**config.mk**
```make
export PLATFORM = ihp-sg13g2
export DESIGN_NAME = weight_pattern_gen_flat
export DESIGN_NICKNAME = d
export VERILOG_FILES = /design/src/rtl/wpg_pkg.sv /design/src/rtl/weight_pattern_gen_if.sv /design/src/rtl/popcount8.sv /design/src/rtl/weight_pattern_gen.sv /design/src/flat_wrapper.sv
export SDC_FILE = /design/constraint.sdc
export NUM_CORES = 1
export LEC_CHECK = 0
export BUFFER_PORTS_ARGS = -buffer_cell sg13g2_buf_2
export CORE_MARGIN = 20
export CORE_UTILIZATION = 52
export CTS_CLUSTER_DIAMETER = 150
export DETAILED_ROUTE_END_ITERATION = 10
export PLACE_DENSITY = 0.77
export SYNTH_ARGS = -nofsm -noshare
export SYNTH_HDL_FRONTEND = slang
export SYNTH_HIERARCHICAL = 1
export SYNTH_SLANG_ARGS = --single-unit
```
**constraint.sdc**
```tcl
create_clock -name clk -period 1.85 [get_ports clk]
set_input_delay 0.4625 -clock clk [delete_from_list [all_inputs] [get_ports clk]]
set_output_delay 0.4625 -clock clk [all_outputs]
set_load 0.02 [all_outputs]
```
**src/rtl/wpg_pkg.sv**
```systemverilog
// Shared constants, state encoding and binomial table for the weight pattern generator.
package wpg_pkg;

  localparam int WIDTH = 8;
  localparam int WGT_W = 4;
  localparam int IDX_W = 7;

  // Largest legal weight; anything above it is rejected at start.
  localparam logic [WGT_W-1:0] MAX_WGT = 4'd8;

  typedef enum logic [1:0] {
    IDLE = 2'd0,
    SCAN = 2'd1,
    HOLD = 2'd2,
    DONE = 2'd3
  } state_t;

  // Number of 8-bit patterns holding exactly k ones, C(8,k).
  localparam logic [IDX_W-1:0] BINOM [0:8] = '{
    7'd1, 7'd8, 7'd28, 7'd56, 7'd70, 7'd56, 7'd28, 7'd8, 7'd1
  };

  // Ordinal of the final pattern for weight k (weights above 8 never reach here).
  function automatic logic [IDX_W-1:0] last_index(input logic [WGT_W-1:0] k);
    logic [IDX_W-1:0] n;
    case (k)
      4'd0:    n = BINOM[0];
      4'd1:    n = BINOM[1];
      4'd2:    n = BINOM[2];
      4'd3:    n = BINOM[3];
      4'd4:    n = BINOM[4];
      4'd5:    n = BINOM[5];
      4'd6:    n = BINOM[6];
      4'd7:    n = BINOM[7];
      default: n = BINOM[8];
    endcase
    return n - 7'd1;
  endfunction

endpackage

```
**src/rtl/weight_pattern_gen_if.sv**
```systemverilog
// Control and pattern stream bundle of the weight pattern generator.
// Handshake: a pattern transfers on a rising clock edge where valid && ready;
// once valid is high, pattern/index/last hold steady and valid stays high
// until that transfer happens. ready has no effect while valid is low.
interface weight_pattern_gen_if;
  import wpg_pkg::*;

  logic             start;
  logic [WGT_W-1:0] weight;
  logic             ready;
  logic [WIDTH-1:0] pattern;
  logic             valid;
  logic             last;
  logic [IDX_W-1:0] index;
  logic             busy;
  logic             done;
  logic             err;

  // Generator side.
  modport master (
    input  start, weight, ready,
    output pattern, valid, last, index, busy, done, err
  );

  // Requester / consumer side.
  modport slave (
    output start, weight, ready,
    input  pattern, valid, last, index, busy, done, err
  );

endinterface

```
**src/rtl/popcount8.sv**
```systemverilog
// Combinational count of ones in an 8-bit word (unregistered balancer datapath).
module popcount8 (
  input  logic [7:0] i_data,
  output logic [3:0] o_count
);

  // Sum the eight bits.
  always_comb begin
    o_count = 4'd0;
    for (int i = 0; i < 8; i++) begin
      o_count = o_count + {3'b000, i_data[i]};
    end
  end

endmodule

```
**src/rtl/weight_pattern_gen.sv**
```systemverilog
// Emits every 8-bit pattern with exactly k ones, ascending, over a valid/ready stream.
// Candidates 0..255 are walked one per SCAN cycle; a run ends when the pattern
// ordinal reaches C(8,k)-1, so the candidate counter never has to wrap.
module weight_pattern_gen
  import wpg_pkg::*;
(
  input  logic                  clk,
  input  logic                  reset,
  weight_pattern_gen_if.master  bus,
  output state_t                o_dbg_state
);

  state_t           r_state;
  logic [WGT_W-1:0] r_w;
  logic [WIDTH-1:0] r_cand;
  logic             r_prime;
  logic [WIDTH-1:0] r_pattern;
  logic             r_valid;
  logic             r_last;
  logic [IDX_W-1:0] r_idx;
  logic             r_busy;
  logic             r_done;
  logic             r_err;
  logic [WGT_W-1:0] w_cnt;
  logic             w_hit;

  popcount8 u_popcount (
    .i_data  (r_cand),
    .o_count (w_cnt)
  );

  assign w_hit = (w_cnt == r_w);

  // Control FSM; every output is a register updated here.
  // The first SCAN cycle after a start is a priming cycle that neither tests
  // nor advances the candidate, so candidate c is tested at start edge + 2 + c.
  always_ff @(posedge clk or negedge reset) begin
    if (!reset) begin
      r_state   <= IDLE;
      r_w       <= '0;
      r_cand    <= '0;
      r_prime   <= 1'b0;
      r_pattern <= '0;
      r_valid   <= 1'b0;
      r_last    <= 1'b0;
      r_idx     <= '0;
      r_busy    <= 1'b0;
      r_done    <= 1'b0;
      r_err     <= 1'b0;
    end else begin
      r_done <= 1'b0;
      r_err  <= 1'b0;
      case (r_state)
        IDLE: begin
          if (bus.start) begin
            if (bus.weight > MAX_WGT) begin
              r_err <= 1'b1;
            end else begin
              r_w     <= bus.weight;
              r_cand  <= '0;
              r_idx   <= '0;
              r_prime <= 1'b1;
              r_busy  <= 1'b1;
              r_state <= SCAN;
            end
          end
        end
        SCAN: begin
          if (r_prime) begin
            r_prime <= 1'b0;
          end else begin
            r_cand <= r_cand + 8'd1;
            if (w_hit) begin
              r_pattern <= r_cand;
              r_valid   <= 1'b1;
              r_last    <= (r_idx == last_index(r_w));
              r_state   <= HOLD;
            end
          end
        end
        HOLD: begin
          if (bus.ready) begin
            r_valid <= 1'b0;
            if (r_last) begin
              r_done  <= 1'b1;
              r_state <= DONE;
            end else begin
              r_idx   <= r_idx + 7'd1;
              r_state <= SCAN;
            end
          end
        end
        DONE: begin
          r_busy  <= 1'b0;
          r_state <= IDLE;
        end
        default: r_state <= IDLE;
      endcase
    end
  end

  assign bus.pattern  = r_pattern;
  assign bus.valid    = r_valid;
  assign bus.last     = r_last;
  assign bus.index    = r_idx;
  assign bus.busy     = r_busy;
  assign bus.done     = r_done;
  assign bus.err      = r_err;
  assign o_dbg_state  = r_state;

endmodule

```
**src/flat_wrapper.sv**
```systemverilog
// flat-port wrapper written by rule: the top's interface ports become plain ports
module weight_pattern_gen_flat import wpg_pkg::*;
  (clk, reset, o_dbg_state, bus_start, bus_weight, bus_ready, bus_pattern, bus_valid, bus_last, bus_index, bus_busy, bus_done, bus_err);
  weight_pattern_gen_if bus_i ();
  input  logic clk;
  input  logic reset;
  output state_t o_dbg_state;
  input wire logic [$bits(bus_i.start)-1:0] bus_start;
  input wire logic [$bits(bus_i.weight)-1:0] bus_weight;
  input wire logic [$bits(bus_i.ready)-1:0] bus_ready;
  output wire logic [$bits(bus_i.pattern)-1:0] bus_pattern;
  output wire logic [$bits(bus_i.valid)-1:0] bus_valid;
  output wire logic [$bits(bus_i.last)-1:0] bus_last;
  output wire logic [$bits(bus_i.index)-1:0] bus_index;
  output wire logic [$bits(bus_i.busy)-1:0] bus_busy;
  output wire logic [$bits(bus_i.done)-1:0] bus_done;
  output wire logic [$bits(bus_i.err)-1:0] bus_err;
  assign bus_i.start = bus_start;
  assign bus_i.weight = bus_weight;
  assign bus_i.ready = bus_ready;
  assign bus_pattern = bus_i.pattern;
  assign bus_valid = bus_i.valid;
  assign bus_last = bus_i.last;
  assign bus_index = bus_i.index;
  assign bus_busy = bus_i.busy;
  assign bus_done = bus_i.done;
  assign bus_err = bus_i.err;
  weight_pattern_gen u_core (.clk(clk), .reset(reset), .bus(bus_i), .o_dbg_state(o_dbg_state));
endmodule
```
**ihp-sg13g2_excerpts/config.mk**
```make
# Some lines of ihp-sg13g2/config.mk
# A value set with ?= is a default, which the design's own settings replace.
export DONT_USE_CELLS += \
sg13g2_lgcp_1 \
sg13g2_sighold \
sg13g2_slgcp_1 \
sg13g2_dfrbp_2
export CORE_MARGIN ?= 17.5
export PLACE_DENSITY ?= 0.65
export MIN_ROUTING_LAYER    ?= Metal2
export MAX_ROUTING_LAYER    ?= Metal5
```
**ihp-sg13g2_excerpts/tech.lef**
```lef
# Some lines of ihp-sg13g2/lef/sg13g2_tech.lef
LAYER Metal2
  TYPE ROUTING ;
  DIRECTION VERTICAL ;
  PITCH 0.48 ;
  WIDTH 0.20 ;
END Metal2
LAYER Metal3
  TYPE ROUTING ;
  DIRECTION HORIZONTAL ;
  PITCH 0.42 ;
  WIDTH 0.20 ;
END Metal3
LAYER Metal4
  TYPE ROUTING ;
  DIRECTION VERTICAL ;
  PITCH 0.48 ;
  WIDTH 0.20 ;
END Metal4
LAYER Metal5
  TYPE ROUTING ;
  DIRECTION HORIZONTAL ;
  PITCH 0.42 ;
  WIDTH 0.20 ;
END Metal5
# Some lines of ihp-sg13g2/lef/sg13g2_stdcell.lef
SITE CoreSite
  CLASS CORE ;
  SIZE 0.48 BY 3.78 ;
END CoreSite
```
**ihp-sg13g2_excerpts/setRC.tcl**
```tcl
# Some lines of ihp-sg13g2/setRC.tcl
# kohm/um and pF/um, for estimates until the routed wires are extracted.
set_layer_rc -layer Metal2 -resistance 2.53519E-03 -capacitance 1.69121E-04
set_layer_rc -layer Metal3 -resistance 1.54329E-03 -capacitance 1.82832E-04
set_layer_rc -layer Metal4 -resistance 6.31424E-04 -capacitance 1.66454E-04
set_layer_rc -layer Metal5 -resistance 6.84051E-04 -capacitance 8.57431E-05
set_wire_rc -signal -resistance 2.07259E-03 -capacitance 1.73072E-04
set_wire_rc -clock -resistance 2.48603E-03 -capacitance 1.44812E-04
```
**ihp-sg13g2_excerpts/cells.lib**
```liberty
/* Excerpt of the cell library that the flow read, with its values unchanged. It holds, for a
   selection of cell families, the type with the most instances after synthesis of the first run. It
   also covers part of the worst setup path after synthesis of the first run. Delay tables are given
   for some arcs of that path, cut to the rows and columns near its slews and loads. Where several
   tables fit an arc's edges, the slowest sets its delay; tables that set no delay on this path are
   left out. Further tables are examples, with their first few index points only. Other cells,
   attributes and tables are omitted. */
/* ihp-sg13g2/lib/sg13g2_stdcell_typ_1p20V_25C.lib */
library (sg13g2_stdcell_typ_1p20V_25C) {
  delay_model : table_lookup;
  capacitive_load_unit (1,pf);
  leakage_power_unit : "1pW";
  time_unit : "1ns";
  voltage_unit : "1V";
  input_threshold_pct_fall : 50;
  input_threshold_pct_rise : 50;
  nom_temperature : 25;
  nom_voltage : 1.2;
  output_threshold_pct_fall : 50;
  output_threshold_pct_rise : 50;
  slew_lower_threshold_pct_fall : 20;
  slew_lower_threshold_pct_rise : 20;
  slew_upper_threshold_pct_fall : 80;
  slew_upper_threshold_pct_rise : 80;
  operating_conditions (sg13g2_stdcell_typ_1p20V_25C) {
    process : 1;
    temperature : 25;
    voltage : 1.2;
  }
  power_lut_template (POWER_7x7ds1) {
    variable_1 : input_transition_time;
    variable_2 : total_output_net_capacitance;
  }
  lu_table_template (TIMING_DELAY_7x7ds1) {
    variable_1 : input_net_transition;
    variable_2 : total_output_net_capacitance;
  }
  power_lut_template (passive_POWER_7x1ds1) {
    variable_1 : input_transition_time;
  }
  cell (sg13g2_a221oi_1) {
    area : 14.5152;
    pin (Y) {
      direction : "output";
      function : "!((A1*A2)+(B1*B2)+C1)";
      timing () {
        related_pin : "B2";
        timing_sense : negative_unate;
        timing_type : combinational;
        when : "(A1 * !A2 * B1 * !C1)";
        cell_rise (TIMING_DELAY_7x7ds1) {
          index_1 ("0.0186, 0.0966, 0.174");
          index_2 ("0.001, 0.0234");
          values ( \
            "0.107336, 0.3069", \
            "0.136267, 0.33759", \
            "0.157489, 0.364341" \
          );
        }
      }
    }
    pin (A1) {
      direction : "input";
      capacitance : 0.00296655;
      rise_capacitance : 0.00294125;
      fall_capacitance : 0.00299185;
    }
    pin (A2) {
      direction : "input";
      capacitance : 0.00300247;
      rise_capacitance : 0.00305076;
      fall_capacitance : 0.00295419;
    }
    pin (B1) {
      direction : "input";
      capacitance : 0.00292453;
      rise_capacitance : 0.00291621;
      fall_capacitance : 0.00293285;
    }
    pin (B2) {
      direction : "input";
      capacitance : 0.00302059;
      rise_capacitance : 0.00308525;
      fall_capacitance : 0.00295594;
    }
    pin (C1) {
      direction : "input";
      capacitance : 0.0028559;
      rise_capacitance : 0.00293337;
      fall_capacitance : 0.00277843;
    }
  }
  cell (sg13g2_buf_4) {
    area : 14.5152;
    pin (X) {
      direction : "output";
      function : "A";
      timing () {
        related_pin : "A";
        timing_sense : positive_unate;
        timing_type : combinational;
        cell_fall (TIMING_DELAY_7x7ds1) {
          index_1 ("0.0186, 0.0966");
          index_2 ("0.001, 0.0936");
          values ( \
            "0.0624446, 0.126646", \
            "0.0998451, 0.165055" \
          );
        }
      }
    }
    pin (A) {
      direction : "input";
      capacitance : 0.00370215;
      rise_capacitance : 0.0038592;
      fall_capacitance : 0.00354511;
    }
  }
  cell (sg13g2_dfrbpq_1) {
    area : 48.9888;
    cell_leakage_power : 510.516;
    pin (Q) {
      direction : "output";
      function : "IQ";
      timing () {
        related_pin : "CLK";
        timing_sense : non_unate;
        timing_type : rising_edge;
        cell_rise (TIMING_DELAY_7x7ds1) {
          index_1 ("0.0186, 0.0966");
          index_2 ("0.001, 0.0234, 0.039");
          values ( \
            "0.156312, 0.221556, 0.264872", \
            "0.193883, 0.259702, 0.303134" \
          );
        }
      }
    }
    pin (CLK) {
      direction : "input";
      capacitance : 0.00276968;
      rise_capacitance : 0.00296935;
      fall_capacitance : 0.00253673;
      internal_power () {
        rise_power (passive_POWER_7x1ds1) {
          index_1 ("0.0186, 0.0966, 0.174");
          values ( \
            "0.0110468, 0.0106605, 0.0106869" \
          );
        }
      }
    }
    pin (D) {
      direction : "input";
      capacitance : 0.00141962;
      rise_capacitance : 0.00140953;
      fall_capacitance : 0.00142972;
    }
    pin (RESET_B) {
      direction : "input";
      capacitance : 0.00508666;
      rise_capacitance : 0.00509659;
      fall_capacitance : 0.00507838;
    }
    ff (IQ,IQN) {
      clear : "RESET_B'";
      clocked_on : "CLK";
      next_state : "D";
    }
  }
  cell (sg13g2_nand4_1) {
    area : 10.8864;
    pin (Y) {
      direction : "output";
      function : "!(A*B*C*D)";
      timing () {
        related_pin : "B";
        timing_sense : negative_unate;
        timing_type : combinational;
        cell_fall (TIMING_DELAY_7x7ds1) {
          index_1 ("0.0186, 0.0966, 0.174");
          index_2 ("0.001, 0.0234, 0.039");
          values ( \
            "0.0712232, 0.249198, 0.371532", \
            "0.0971045, 0.281225, 0.404159", \
            "0.115536, 0.311595, 0.435433" \
          );
        }
      }
    }
    pin (A) {
      direction : "input";
      capacitance : 0.00287103;
      rise_capacitance : 0.00290247;
      fall_capacitance : 0.00283958;
    }
    pin (B) {
      direction : "input";
      capacitance : 0.00301034;
      rise_capacitance : 0.00310698;
      fall_capacitance : 0.00291369;
    }
    pin (C) {
      direction : "input";
      capacitance : 0.00302907;
      rise_capacitance : 0.00313842;
      fall_capacitance : 0.00291972;
    }
    pin (D) {
      direction : "input";
      capacitance : 0.00299934;
      rise_capacitance : 0.00312127;
      fall_capacitance : 0.00287742;
    }
  }
  cell (sg13g2_nor2_1) {
    area : 7.2576;
    cell_leakage_power : 82.9235;
    pin (Y) {
      direction : "output";
      function : "!(A+B)";
    }
    pin (A) {
      direction : "input";
      capacitance : 0.00304068;
      rise_capacitance : 0.00301218;
      fall_capacitance : 0.00306918;
    }
    pin (B) {
      direction : "input";
      capacitance : 0.00291906;
      rise_capacitance : 0.00299277;
      fall_capacitance : 0.00284534;
    }
  }
  cell (sg13g2_o21ai_1) {
    area : 9.072;
    cell_leakage_power : 126.64;
    pin (Y) {
      direction : "output";
      function : "!((A1+A2)*B1)";
      internal_power () {
        related_pin : "B1";
        rise_power (POWER_7x7ds1) {
          index_1 ("0.0186, 0.0966");
          index_2 ("0.001, 0.0234");
          values ( \
            "0.00172614, 0.00224959", \
            "0.00156982, 0.00200902" \
          );
        }
      }
    }
    pin (A1) {
      direction : "input";
      capacitance : 0.00337155;
      rise_capacitance : 0.00346418;
      fall_capacitance : 0.00327892;
    }
    pin (A2) {
      direction : "input";
      capacitance : 0.0033406;
      rise_capacitance : 0.00352754;
      fall_capacitance : 0.00315366;
    }
    pin (B1) {
      direction : "input";
      capacitance : 0.00320963;
      rise_capacitance : 0.00329962;
      fall_capacitance : 0.00311964;
    }
  }
  cell (sg13g2_or2_1) {
    area : 9.072;
    pin (X) {
      direction : "output";
      function : "(A+B)";
      timing () {
        related_pin : "B";
        timing_sense : positive_unate;
        timing_type : combinational;
        cell_fall (TIMING_DELAY_7x7ds1) {
          index_1 ("0.0966, 0.174");
          index_2 ("0.001, 0.0234, 0.039");
          values ( \
            "0.117977, 0.183621, 0.219802", \
            "0.140645, 0.207804, 0.244218" \
          );
        }
      }
    }
    pin (A) {
      direction : "input";
      capacitance : 0.00246875;
      rise_capacitance : 0.0024593;
      fall_capacitance : 0.00247819;
    }
    pin (B) {
      direction : "input";
      capacitance : 0.00229712;
      rise_capacitance : 0.00234896;
      fall_capacitance : 0.00224527;
    }
  }
  cell (sg13g2_xnor2_1) {
    area : 14.5152;
    pin (Y) {
      direction : "output";
      function : "!(A^B)";
      timing () {
        related_pin : "B";
        timing_sense : positive_unate;
        timing_type : combinational;
        when : "A";
        cell_rise (TIMING_DELAY_7x7ds1) {
          index_1 ("0.0186, 0.0966, 0.174");
          index_2 ("0.001, 0.0234");
          values ( \
            "0.0680719, 0.134896", \
            "0.100331, 0.168662", \
            "0.121679, 0.190904" \
          );
        }
      }
      timing () {
        related_pin : "B";
        timing_sense : non_unate;
        timing_type : combinational;
        cell_rise (TIMING_DELAY_7x7ds1) {
          index_1 ("0.0186, 0.0966");
          index_2 ("0.001, 0.0234");
          values ( \
            "0.04714, 0.18021", \
            "0.0754391, 0.216223" \
          );
        }
      }
    }
    pin (A) {
      direction : "input";
      capacitance : 0.00562179;
      rise_capacitance : 0.00565498;
      fall_capacitance : 0.0055886;
    }
    pin (B) {
      direction : "input";
      capacitance : 0.00508831;
      rise_capacitance : 0.00510961;
      fall_capacitance : 0.00506701;
    }
  }
}
```
Cells and area after synthesis of the first run, for the excerpt's cell types
{ "synth_cell_usage": {"columns": ["cell_type", "n", "total_area_um2"], "rows": [
  ["dfrbpq_1", 35, 1714.6],
  ["nor2_1", 23, 166.9],
  ["o21ai_1", 19, 172.4],
  ["xnor2_1", 16, 232.2],
  ["a221oi_1", 5, 72.6],
  ["nand4_1", 5, 54.4],
  ["or2_1", 5, 45.4],
  ["buf_4", 2, 29.0],
  ["other types (24)", 119, 1349.7],
  ["all cells", 229, 3837.3]
]} }

Cell delays on the worst setup path before layout of the first run
OpenSTA, ideal clock, no wires.
{ "synth_path_start": {"kind": "register to register", "launch_clock_arrival_ns": 0.0000} }
{ "synth_path_arcs": {"columns": ["cell_type", "arc", "edge_in_out", "input_transition_ns", "load_pF", "arc_delay_ns"], "rows": [
  ["dfrbpq_1", "CLK -> Q", "rise -> rise", 0.0000, 0.0363, 0.2482],
  ["xnor2_1", "A -> Y", "rise -> rise", 0.1548, 0.0051, 0.1326],
  ["xnor2_1", "B -> Y", "rise -> rise", 0.0849, 0.0153, 0.1602],
  ["mux2_2", "S -> X", "rise -> fall", 0.1626, 0.0114, 0.2294],
  ["a221oi_1", "B2 -> Y", "fall -> rise", 0.0496, 0.0056, 0.1604],
  ["xnor2_1", "A -> Y", "rise -> rise", 0.1407, 0.0051, 0.1288],
  ["xnor2_1", "B -> Y", "rise -> rise", 0.0833, 0.0031, 0.1012],
  ["nand4_1", "B -> Y", "rise -> fall", 0.0663, 0.0054, 0.1228],
  ["or2_1", "B -> X", "fall -> fall", 0.1024, 0.0036, 0.1271],
  ["buf_4", "A -> X", "fall -> fall", 0.0312, 0.0217, 0.0829],
  ["buf_8", "A -> X", "fall -> fall", 0.0319, 0.0418, 0.0838],
  ["mux2_1", "S -> X", "fall -> rise", 0.0315, 0.0014, 0.1223]
]} }
{ "synth_path_end": {"arrival_time_ns": 1.6999, "t_required_ns": 1.7312, "path_slack_ns": 0.0314} }

==> metrics.cfg, run 1 <==
[run_status]
status = complete, no violations

[global_route]
grt_max_degree = 9
grt-busiest-layer = Metal2
grt_pass1_vias = 1709
overflow = 0
grt_usage_pct = 5.853
grt_pass1_wl_mm = 10.30
antenna_found_initial = 0
grt_util_metal2_pct = 14.85
globalRoutemetal3Util_pct = 9.261
grt_use_metal4_pct = 0

[timing]
fmax_mhz = 553.8
period_share_pct = 97.60
slew_violations = 0
fin_skew_ns = 0.005310
hold_viol_final = 0
rsz0062_at_grt = yes
relSlewSlack_pct = 89.14
period_needed_ns = 1.806
setup_viol = 0
worst_pin_slew_ns = 0.2723
drv_fanout = 0

[floorplanning]
rows = 22
initial_core_util_pct = 54.01
die_area_um2 = 15850
die_w_um = 125.9
io_pins = 30
core_um2 = 7105
die_h_um = 125.9
tap_cells = 0

[synthesis]
synth_cells = 229
synth_area_per_cell_um2 = 16.76
ys_warn_count = 5
netlist_area_um2 = 3837
synth.distinct_cells = 32
ys_seq_area_share_pct = 44.68
ys_ff_latch = 35
synth_fp_nets = 237

[layout]
layout-drive-gt1-share_pct = 17.23
diodes = 0
nets = 301
design_area_um2 = 4369
area_delta_synth_final_pct = 13.85
instances_no_fill = 296
utilization_pct = 61.49

[worst_setup_path]
critPathKind = register to register
cp-start-kind = register
r2r_cells = 13
r2r-start = u_core/r_cand[5]
timing.rr.end = u_core/bus.valid
crit_arrival_ns = 1.90
reg2reg_slack_ns = 0.04
endpoint_kind = register
worstPathRequired_ns = 1.95
crit_start = u_core/r_cand[5]
worst-path-max-fanout = 5

[route]
first_pass_iters = 5
wirelength_mm = 6.454
wl_per_cell_um = 21.80
vias = 1773
drc = 0
drt-initial-drc-count = 86
ant_nets = 0
viasPerCell = 5.990

[clock_network]
cts_made_buffers = 9
cts_sinks = 35
clk_path_buf_depth = 2
clk_pin_slew_ns = 0.04
clk-insertion-delay-late_ns = 0.23
htree_levels = 3
cts_tree = built
clockRootBuffer = buf_4
cts_hold_buf = 0

[place]
dp.final_hpwl_mm = 4.993
io_buffers = 29
place_inst = 276
place_area_um2 = 4160
routabilityCongestion = 0.5002

[min_path]
holdPathStages = 2
worstHoldStart = u_core/bus.valid
worstHoldPathType = register to register
min_to = u_core/bus.valid

[pwr]
vdd_ir_drop_max_mv = 3.065
power_mw = 3.054
powerDensity_nw_per_um2 = 699.0
p_leak_nw = 190.3

[run]
maxCapViolCount = 0

-- metal layers --
metal | routed length (µm) | vias to the layer above
Metal1 | - | 947
Metal5 | 0 | -
Metal4 | 181 | 0
Metal2 | 3404 | 786
Metal3 | 2869 | 40
-- Yosys cell counts (all sizes together) --
| library cell | instances | area share (%) |
|---|---|---|
| dfrbpq | 35 | 45 |
| and3 | 3 | 0.99 |
| a21o | 5 | 1.7 |
| nor4 | 1 | 0.57 |
| a221oi | 5 | 1.9 |
| o21ai | 19 | 4.5 |
| xnor2 | 16 | 6.1 |
| nand3 | 5 | 1.2 |
| mux2 | 15 | 7.2 |
| or2 | 5 | 1.2 |
| nand2 | 15 | 2.8 |
| nand3b | 6 | 2.0 |
| a21oi | 6 | 1.6 |
| buf | 11 | 4.4 |
| or3 | 3 | 0.99 |
| nor3 | 7 | 1.8 |
| nor2b | 5 | 1.2 |
| and4 | 1 | 0.38 |
| nand2b | 10 | 2.5 |
| xor2 | 7 | 2.6 |
| a22oi | 5 | 1.4 |
| nor2 | 23 | 4.4 |
| and2 | 4 | 0.95 |
| inv | 12 | 1.7 |
| nand4 | 5 | 1.4 |
-- sequential cells by signal (all words and copies together), names as in the netlist --
signal,flops
u_core/bus.pattern,8
u_core/o_dbg_state,2
u_core/r_w,4
u_core/bus.valid,1
u_core/bus.index,7
u_core/bus.last,1
u_core/bus.busy,1
u_core/bus.done,1
u_core/r_cand,8
u_core/bus.err,1
u_core/r_prime,1
-- layout make-up --
type | instances | area (µm²)
multi-input combinational | 171 | 1892
fill | 388 | 2736
sequential | 35 | 1716
inverter | 12 | 65.32
clock buffer | 9 | 130.6
timing repair buffer | 64 | 537.1
clock inverter | 5 | 27.22
-- stage by stage --
step | TNS [ns] | worst slack, ns | hold slack (ns)
floorplan | 0 | 0.03139 | 0.3203
global placement | 0 | 0.06508 | 0.2777
detailed placement | -0.1354 | -0.02762 | 0.2845
CTS | 0 | 0.01233 | 0.2956
global route | -0.7832 | -0.09030 | 0.3184
finish | 0 | 0.04444 | 0.2883
-- logic make-up (layout without fill, tap and decap cells) --
family	Yosys count	in the layout	synth area share (%)
compound gates	40	40	11.01
xor+xnor	23	23	8.700
buf+inv	23	90	6.052
flops	35	35	44.68
mux	15	15	7.187
simple gates	93	93	22.37
-- worst max path at each step --
stage	end	depth (start not counted)
2_1_floorplan	u_core/bus.pattern[1]	11
3_3_place_gp	u_core/bus.pattern[0]	10
3_5_place_dp	u_core/bus.pattern[1]	11
4_1_cts	u_core/bus.pattern[1]	10
5_1_grt	u_core/bus.last	11
6_report	u_core/bus.valid	13
-- power by group --
part | switching, mW | internal [mW]
combinational | 0.627 | 0.614
sequential | 0.122 | 1.33
clock | 0.178 | 0.186
total | 0.927 | 2.13
-- cells in the final DEF, fill, tap and decap left out, drive strengths merged --
cell type	instances
buf	73
dfrbpq	35
nor2	23
o21ai	19
inv	17
xnor2	16
nand2	15
mux2	15
nand2b	10
xor2	7
nor3	7
nand3b	6
a21oi	6
nor2b	5
a21o	5
a22oi	5
a221oi	5
nand3	5
nand4	5
or2	5
and2	4
or3	3
and3	3
and4	1
nor4	1
-- timing repair --
action                     4_1_cts  5_1_grt
resized for setup                1        3
setup buffers                    3        3
setup endpoints to repair        8       11
pin swaps                        3        5
-- worst max-delay path: stages (launching register included) --
cell,delay [ns]
dfrbpq_1,0.20
buf_1,0.11
a21o_1,0.12
o21ai_1,0.07
o21ai_1,0.18
inv_1,0.08
a21o_1,0.13
a22oi_1,0.10
xnor2_1,0.12
nand4_1,0.15
or2_2,0.20
buf_1,0.08
buf_1,0.08
a22oi_1,0.07
Note: power is estimated with default switching activity, not from simulation.
==> run 2, diff against run 1 <==
--- a/config.mk
+++ b/config.mk
@@ -10,7 +10,7 @@
 export CORE_UTILIZATION = 52
 export CTS_CLUSTER_DIAMETER = 150
 export DETAILED_ROUTE_END_ITERATION = 10
-export PLACE_DENSITY = 0.77
+export PLACE_DENSITY_LB_ADDON = 0.12
 export SYNTH_ARGS = -nofsm -noshare
 export SYNTH_HDL_FRONTEND = slang
 export SYNTH_HIERARCHICAL = 1
==> run 2 against run 1 <==
Final area rose by 0.12%. Non-clock buffer count did not move. Hold slack improved by 0.0017 ns. Setup slack got worse by 0.012 ns. Clock skew fell by 0.00058 ns. Count of clock-buffer cells in the layout did not move. Wire length rose by 3.3%. Cell count did not move. Die area did not move. Via count fell by 0.39%. Sequential cell count did not move.
==> metrics.cfg, run 2 (synthesis gave the netlist of run 1 again) <==
[clock_network]
htree_levels = 3  ; unchanged
cts_tree = built
clk_pin_slew_ns = 0.04  ; about the same
clk_path_buf_depth = 2  ; unchanged
cts_made_buffers = 9  ; unchanged
cts_sinks = 35  ; unchanged
clockRootBuffer = buf_4
clk-insertion-delay-late_ns = 0.22  ; about the same
cts_hold_buf = 0  ; unchanged

[pwr]
switching_share_pct = 29.99  ; -0.35 points
power_frac_seq_pct = 48.1  ; +0.7 points
p_leak_nw = 189.7  ; -0.32%
vdd_ir_drop_max_mv = 5.106  ; +67%
powerDensity_nw_per_um2 = 691.2  ; -1.1%
p_comb_share_pct = 39.9  ; -0.7 points
intPower_mw = 2.117  ; -0.50%
clockPowerShare_pct = 12.0  ; about the same
power_switching_mw = 0.9068  ; -2.2%

[route]
first_pass_iters = 4  ; -1
wirelength_mm = 6.667  ; +3.3%
wl_per_cell_um = 22.52  ; +3.3%
wirelength_metal2_mm = 3.798  ; +12%
viasPerCell = 5.966  ; -0.39%
vias = 1766  ; -0.39%
dr_wl_metal4_um = 148  ; -18%
ant_nets = 0  ; unchanged
drt-initial-drc-count = 103  ; +20%
drc = 0  ; unchanged
wl_metal3_mm = 2.717  ; -5.3%

[worst_setup_path]
cpPeakStageDelay_ns = 0.24  ; +0.04 ns
path_cells = xnor2_1 > xnor2_1 > mux2_2 > a221oi_1 > xnor2_1 > xnor2_1 > nand4_1 > or2_2 > buf_8 > mux2_1
r2r-start = u_core/r_cand[3]
cp_common_cell = xnor2_1
cp-start-kind = register
timing.rr.end = u_core/bus.pattern[2]
critPathTopFamily = XOR/XNOR gates
critical-path-slowest-cell = mux2_2
critPathKind = register to register
crit_arrival_ns = 1.92  ; +0.02 ns
reg2reg_slack_ns = 0.03  ; about the same
worstPathRequired_ns = 1.95  ; about the same
r2r_cells = 10  ; -3
critPathBufInv = 1  ; -3
endpoint_kind = register
worst-path-max-fanout = 8  ; +3

[min_path]
worstHoldStart = u_core/bus.pattern[3]
worstHoldPathType = register to register
holdPathStages = 2  ; unchanged
min_to = u_core/bus.pattern[3]

[global_route]
grt_max_degree = 9  ; unchanged
grt_pass1_wl_mm = 10.52  ; +2.1%
grt_usage_pct = 6.027  ; +0.17 points
grt_pass1_vias = 1716  ; +0.41%
overflow = 0  ; unchanged
antenna_found_initial = 0  ; unchanged

[timing]
rsz0062_at_grt = yes
slew_violations = 0  ; unchanged
worst_pin_slew_ns = 0.2652  ; -0.007105 ns
fin_tns_setup_ns = 0  ; unchanged
fin_skew_ns = 0.004730  ; -0.0005805 ns
relSlewSlack_pct = 89.42  ; +0.28 points
period_needed_ns = 1.817  ; +0.01185 ns
fmax_mhz = 550.2  ; -0.65%
hold_viol_final = 0  ; unchanged
period_share_pct = 98.24  ; +0.64 points
setup_viol = 0  ; unchanged
drv_fanout = 0  ; unchanged

[layout]
design_area_um2 = 4375  ; +0.12%
area_delta_synth_final_pct = 14.00
fill_cells = 384  ; -1.0%
final_cell_mix = 33 x dfrbpq_1, 32 x buf_1, 31 x buf_2, 22 x nor2_1, 19 x o21ai_1
layout-drive-gt1-share_pct = 17.23  ; unchanged
nets = 301  ; unchanged
layout_commonest_cell = dfrbpq_1
diodes = 0  ; unchanged
utilization_pct = 61.57  ; +0.077 points

[run_status]
status = complete, no violations

[floorplanning]
core_um2 = 7105  ; unchanged
rows = 22  ; unchanged
die_w_um = 125.9  ; unchanged
die_h_um = 125.9  ; unchanged
die_area_um2 = 15850  ; unchanged
initial_core_util_pct = 54.01  ; unchanged
tap_cells = 0  ; unchanged
io_pins = 30  ; unchanged

[place]
routabilityCongestion = 0.4748  ; -5.1%
dp.final_hpwl_mm = 5.180  ; +3.7%
place_area_um2 = 4148  ; -0.31%
io_buffers = 29  ; unchanged

[run]
maxCapViolCount = 0  ; unchanged

[run 2: cell count changes in the layout (fill, tap and decap cells not counted)]
cell / change
dfrbpq_1: -1
buf_4: -2
dfrbpq_2: +1
buf_1: +2
nor2_2: +1
buf_2: -1
buf_8: +1
nor2_1: -1
[run 2: cell type report]
type / instances / area (µm²) / share of cell area, %
Inverter: 12 / 65.32 / 1.493
Sequential cell: 35 / 1718 / 39.28
Multi-Input combinational cell: 171 / 1896 / 43.34
Timing Repair Buffer: 64 / 537.1 / 12.28
Clock buffer: 9 / 130.6 / 2.986
Clock inverter: 5 / 27.22 / 0.6221
[run 2: per-layer routing]
layer	up-vias	GRT usage (%)	share of wire (%)
Metal1	944	-	-
Metal3	38	8.720	41
Metal5	-	0	0.030
Metal4	2	0.08982	2.2
Metal2	782	16.29	57
[run 2: worst max path at each step]
stage,start,endpoint,slack [ns],depth (start not counted)
after detailed placement,u_core/r_cand[1],u_core/bus.pattern[4],-0.02,11
after global placement,u_core/r_cand[1],u_core/bus.pattern[7],0.05,10
after CTS,u_core/r_cand[1],u_core/bus.pattern[2],0.01,10
final,u_core/r_cand[3],u_core/bus.pattern[2],0.03,10
after floorplan,u_core/r_cand[1],u_core/bus.pattern[1],0.03,11
after global routing,u_core/r_cand[3],u_core/bus.pattern[2],-0.12,12
[run 2: power by group through the flow]
stage	combinational [mW]	sequential (mW)	clock (mW)
2_1_floorplan	0.884	1.51	0
3_3_place_gp	1.16	1.47	0
3_5_place_dp	1.17	1.47	0
4_1_cts	1.20	1.45	0.378
5_1_grt	1.33	1.48	0.407
6_report	1.21	1.45	0.363
[run 2: repair_timing]
action | 4_1_cts | 5_1_grt
setup buffers | 5 | 3
endpoints found under the setup margin | 8 | 10
pin swaps | 4 | 10
resized for setup | 1 | 3
endpoints found under the hold margin | 0 | 0
[run 2: worst min-delay path: stages, from the launching register on]
cell and delay (ns):
dfrbpq_1 0.18, nand2_1 0.04, o21ai_1 0.04
[run 2: metrics by stage]
stage | hold slack, ns | cells | total power [mW] | setup slack, ns
floorplan | 0.3203 | 229 | 2.393 | 0.03139
global placement | 0.2722 | 274 | 2.620 | 0.04989
detailed placement | 0.2776 | 274 | 2.634 | -0.02102
CTS | 0.2928 | 293 | 3.033 | 0.01035
global route | 0.3120 | 296 | 3.215 | -0.1230
finish | 0.2900 | 296 | 3.024 | 0.03259
==> run 3, diff against run 2 <==
--- a/config.mk
+++ b/config.mk
@@ -7,7 +7,7 @@
 export LEC_CHECK = 0
 export BUFFER_PORTS_ARGS = -buffer_cell sg13g2_buf_2
 export CORE_MARGIN = 20
-export CORE_UTILIZATION = 52
+export CORE_UTILIZATION = 60
 export CTS_CLUSTER_DIAMETER = 150
 export DETAILED_ROUTE_END_ITERATION = 10
 export PLACE_DENSITY_LB_ADDON = 0.12
==> constraint.sdc (replaced) <==
create_clock -name clk -period 2.3 [get_ports clk]
set_input_delay 0.575 -clock clk [delete_from_list [all_inputs] [get_ports clk]]
set_output_delay 0.575 -clock clk [all_outputs]
set_load 0.02 [all_outputs]
==> run 3 against run 2 <==
Via count fell by 5.0%. Count of clock-buffer cells in the layout did not move. Clock power down 19%. Wire length fell by 3.9%. Critical endpoint unchanged. First-iteration DRC count fell by 12%. Die area is 9.2% lower. Hold slack worse by 0.0044 ns. Register-to-register slack better by 0.20 ns. Sequential cell count unchanged. Highest routed layer is now Metal4.
==> metrics.cfg, run 3 (synthesis gave the netlist of run 1 again) <==
[global_route]
grt_max_degree = 9  ; unchanged
antenna_found_initial = 0  ; unchanged
grt_usage_pct = 6.560  ; +0.53 points
overflow = 0  ; unchanged
grt_pass1_wl_mm = 10.48  ; -0.34%
grt_pass1_vias = 1710  ; -0.35%

[route]
dr_wl_metal4_um = 146  ; -1.4%
wl_per_cell_um = 22.80  ; +1.2%
wirelength_mm = 6.408  ; -3.9%
first_pass_iters = 4  ; unchanged
dr.max_layer_used = Metal4
wirelength_metal2_mm = 3.133  ; -18%
ant_nets = 0  ; unchanged
drt-initial-drc-count = 91  ; -12%
vias = 1678  ; -5.0%
drc = 0  ; unchanged
wl_metal3_mm = 3.129  ; +15%
viasPerCell = 5.972  ; about the same

[clock_network]
clk_path_buf_depth = 2  ; unchanged
cts_made_buffers = 9  ; unchanged
clk_pin_slew_ns = 0.04  ; about the same
cts.repair.resized = 0  ; -1
clockRootBuffer = buf_4
cts_tree = built
cts_sinks = 35  ; unchanged
htree_levels = 3  ; unchanged
clk-insertion-delay-late_ns = 0.22  ; about the same
cts_hold_buf = 0  ; unchanged
post-cts-setup-buffers = 0  ; -5

[timing]
period_share_pct = 89.75  ; -8.5 points
rsz0062_at_grt = no
period_needed_ns = 2.064  ; +0.2468 ns
setup_viol = 0  ; unchanged
slew_violations = 0  ; unchanged
drv_fanout = 0  ; unchanged
worst_pin_slew_ns = 0.4872  ; +0.2220 ns
hold_viol_final = 0  ; unchanged
fin_tns_setup_ns = 0  ; unchanged
holdWs_ns = 0.2855  ; -0.004444 ns
fin_skew_ns = 0.005462  ; +0.0007322 ns
setup_slack_ns = 0.2357  ; +0.2032 ns
relSlewSlack_pct = 80.57  ; -8.9 points
fmax_mhz = 484.4  ; -12%

[layout]
final_cell_mix = 35 x dfrbpq_1, 30 x buf_2, 23 x nor2_1, 19 x o21ai_1, 19 x buf_1
layout-drive-gt1-share_pct = 16.01  ; -1.2 points
area_delta_synth_final_pct = 10.45
nets = 286  ; -5.0%
layout_commonest_cell = dfrbpq_1
instances_no_fill = 281  ; -5.1%
diodes = 0  ; unchanged
fill_cells = 297  ; -23%

[worst_setup_path]
reg2reg_slack_ns = 0.24  ; +0.20 ns
crit_arrival_ns = 2.17  ; +0.25 ns
r2r-start = u_core/r_cand[3]
cpPeakStageDelay_ns = 0.24  ; about the same
critPathKind = register to register
endpoint_kind = register
cp-start-kind = register
path_cells = xnor2_1 > xnor2_1 > xnor2_1 > nor2_1 > a221oi_1 > xnor2_1 > xnor2_1 > nand4_1 > or2_1 > buf_2 > mux2_1
critPathTopFamily = XOR/XNOR gates
cp_common_cell = xnor2_1
crit_end = u_core/bus.pattern[2]
crit_start = u_core/r_cand[3]
worst-path-max-fanout = 8  ; unchanged
critical-path-slowest-cell = dfrbpq_1
critPathBufInv = 1  ; unchanged
worstPathRequired_ns = 2.40  ; +0.45 ns
cp_num_cells = 11  ; +1
r2r_cells = 11  ; +1
timing.rr.end = u_core/bus.pattern[2]

[run_status]
status = complete, no violations

[floorplanning]
io_pins = 30  ; unchanged
die_area_um2 = 14390  ; -9.2%
initial_core_util_pct = 63.70  ; +9.7 points
die_h_um = 120.0  ; -4.7%
rows = 20  ; -9.1%
die_w_um = 120.0  ; -4.7%
core_um2 = 6024  ; -15%
tap_cells = 0  ; unchanged

[min_path]
worstHoldPathType = register to register
worstHoldStart = u_core/bus.pattern[3]

[place]
io_buffers = 29  ; unchanged
place_inst = 267  ; -2.6%
dp.final_hpwl_mm = 4.994  ; -3.6%
routabilityCongestion = 0.4992  ; +5.1%
dp_slack_ns = 0.2897  ; +0.3107 ns

[run]
maxCapViolCount = 0  ; unchanged

[pwr]
p_leak_nw = 130.6  ; -31%
powerDensity_nw_per_um2 = 560.9  ; -19%
vdd_ir_drop_max_mv = 7.172  ; +40%

run 3: cell types whose count changed in the layout (fill, tap and decap cells not counted), sizes merged:
cell / before / now
buf: 73 / 58
run 3: metal layers:
metal	GRT usage, %	vias up
Metal1	-	916
Metal2	15.67	738
Metal3	11.12	24
Metal4	0	0
Metal5	0	-
run 3: power breakdown:
group          total [mW]  internal (mW)  switching, mW
clock network       0.295          0.150          0.145
logic               0.911          0.441          0.470
registers            1.17           1.07          0.106
total                2.38           1.66          0.721
run 3: worst min-delay path, stage by stage, from the launching register on:
cell	delay [ns]
dfrbpq_1	0.18
nand2_1	0.04
o21ai_1	0.04
run 3: layout make-up:
| cell class | count | area, µm² | area share (%) |
|---|---|---|---|
| Multi-Input combinational cell | 171 | 1891 | 44.61 |
| Sequential cell | 35 | 1715 | 40.45 |
| Timing Repair Buffer | 49 | 410.1 | 9.675 |
| Clock buffer | 9 | 130.6 | 3.082 |
| Inverter | 12 | 65.32 | 1.541 |
| Clock inverter | 5 | 27.22 | 0.6421 |
run 3: worst min-delay path by stage:
stage                                        to  cells after the start
after floorplan           u_core/bus.pattern[3]                      2
after global placement    u_core/bus.pattern[3]                      2
after detailed placement  u_core/bus.pattern[3]                      2
after CTS                 u_core/bus.pattern[3]                      2
after global routing      u_core/bus.pattern[3]                      2
final                     u_core/bus.pattern[3]                      2
run 3: through the flow:
stage                     power (mW)  utilization [%]  cell area (µm²)
after global routing           2.524            70.36             4238
after global placement         2.076            67.74             4081
after CTS                      2.393            70.36             4238
after floorplan                1.924                -             3837
final                          2.378            70.36             4238
after detailed placement       2.092            67.74             4081
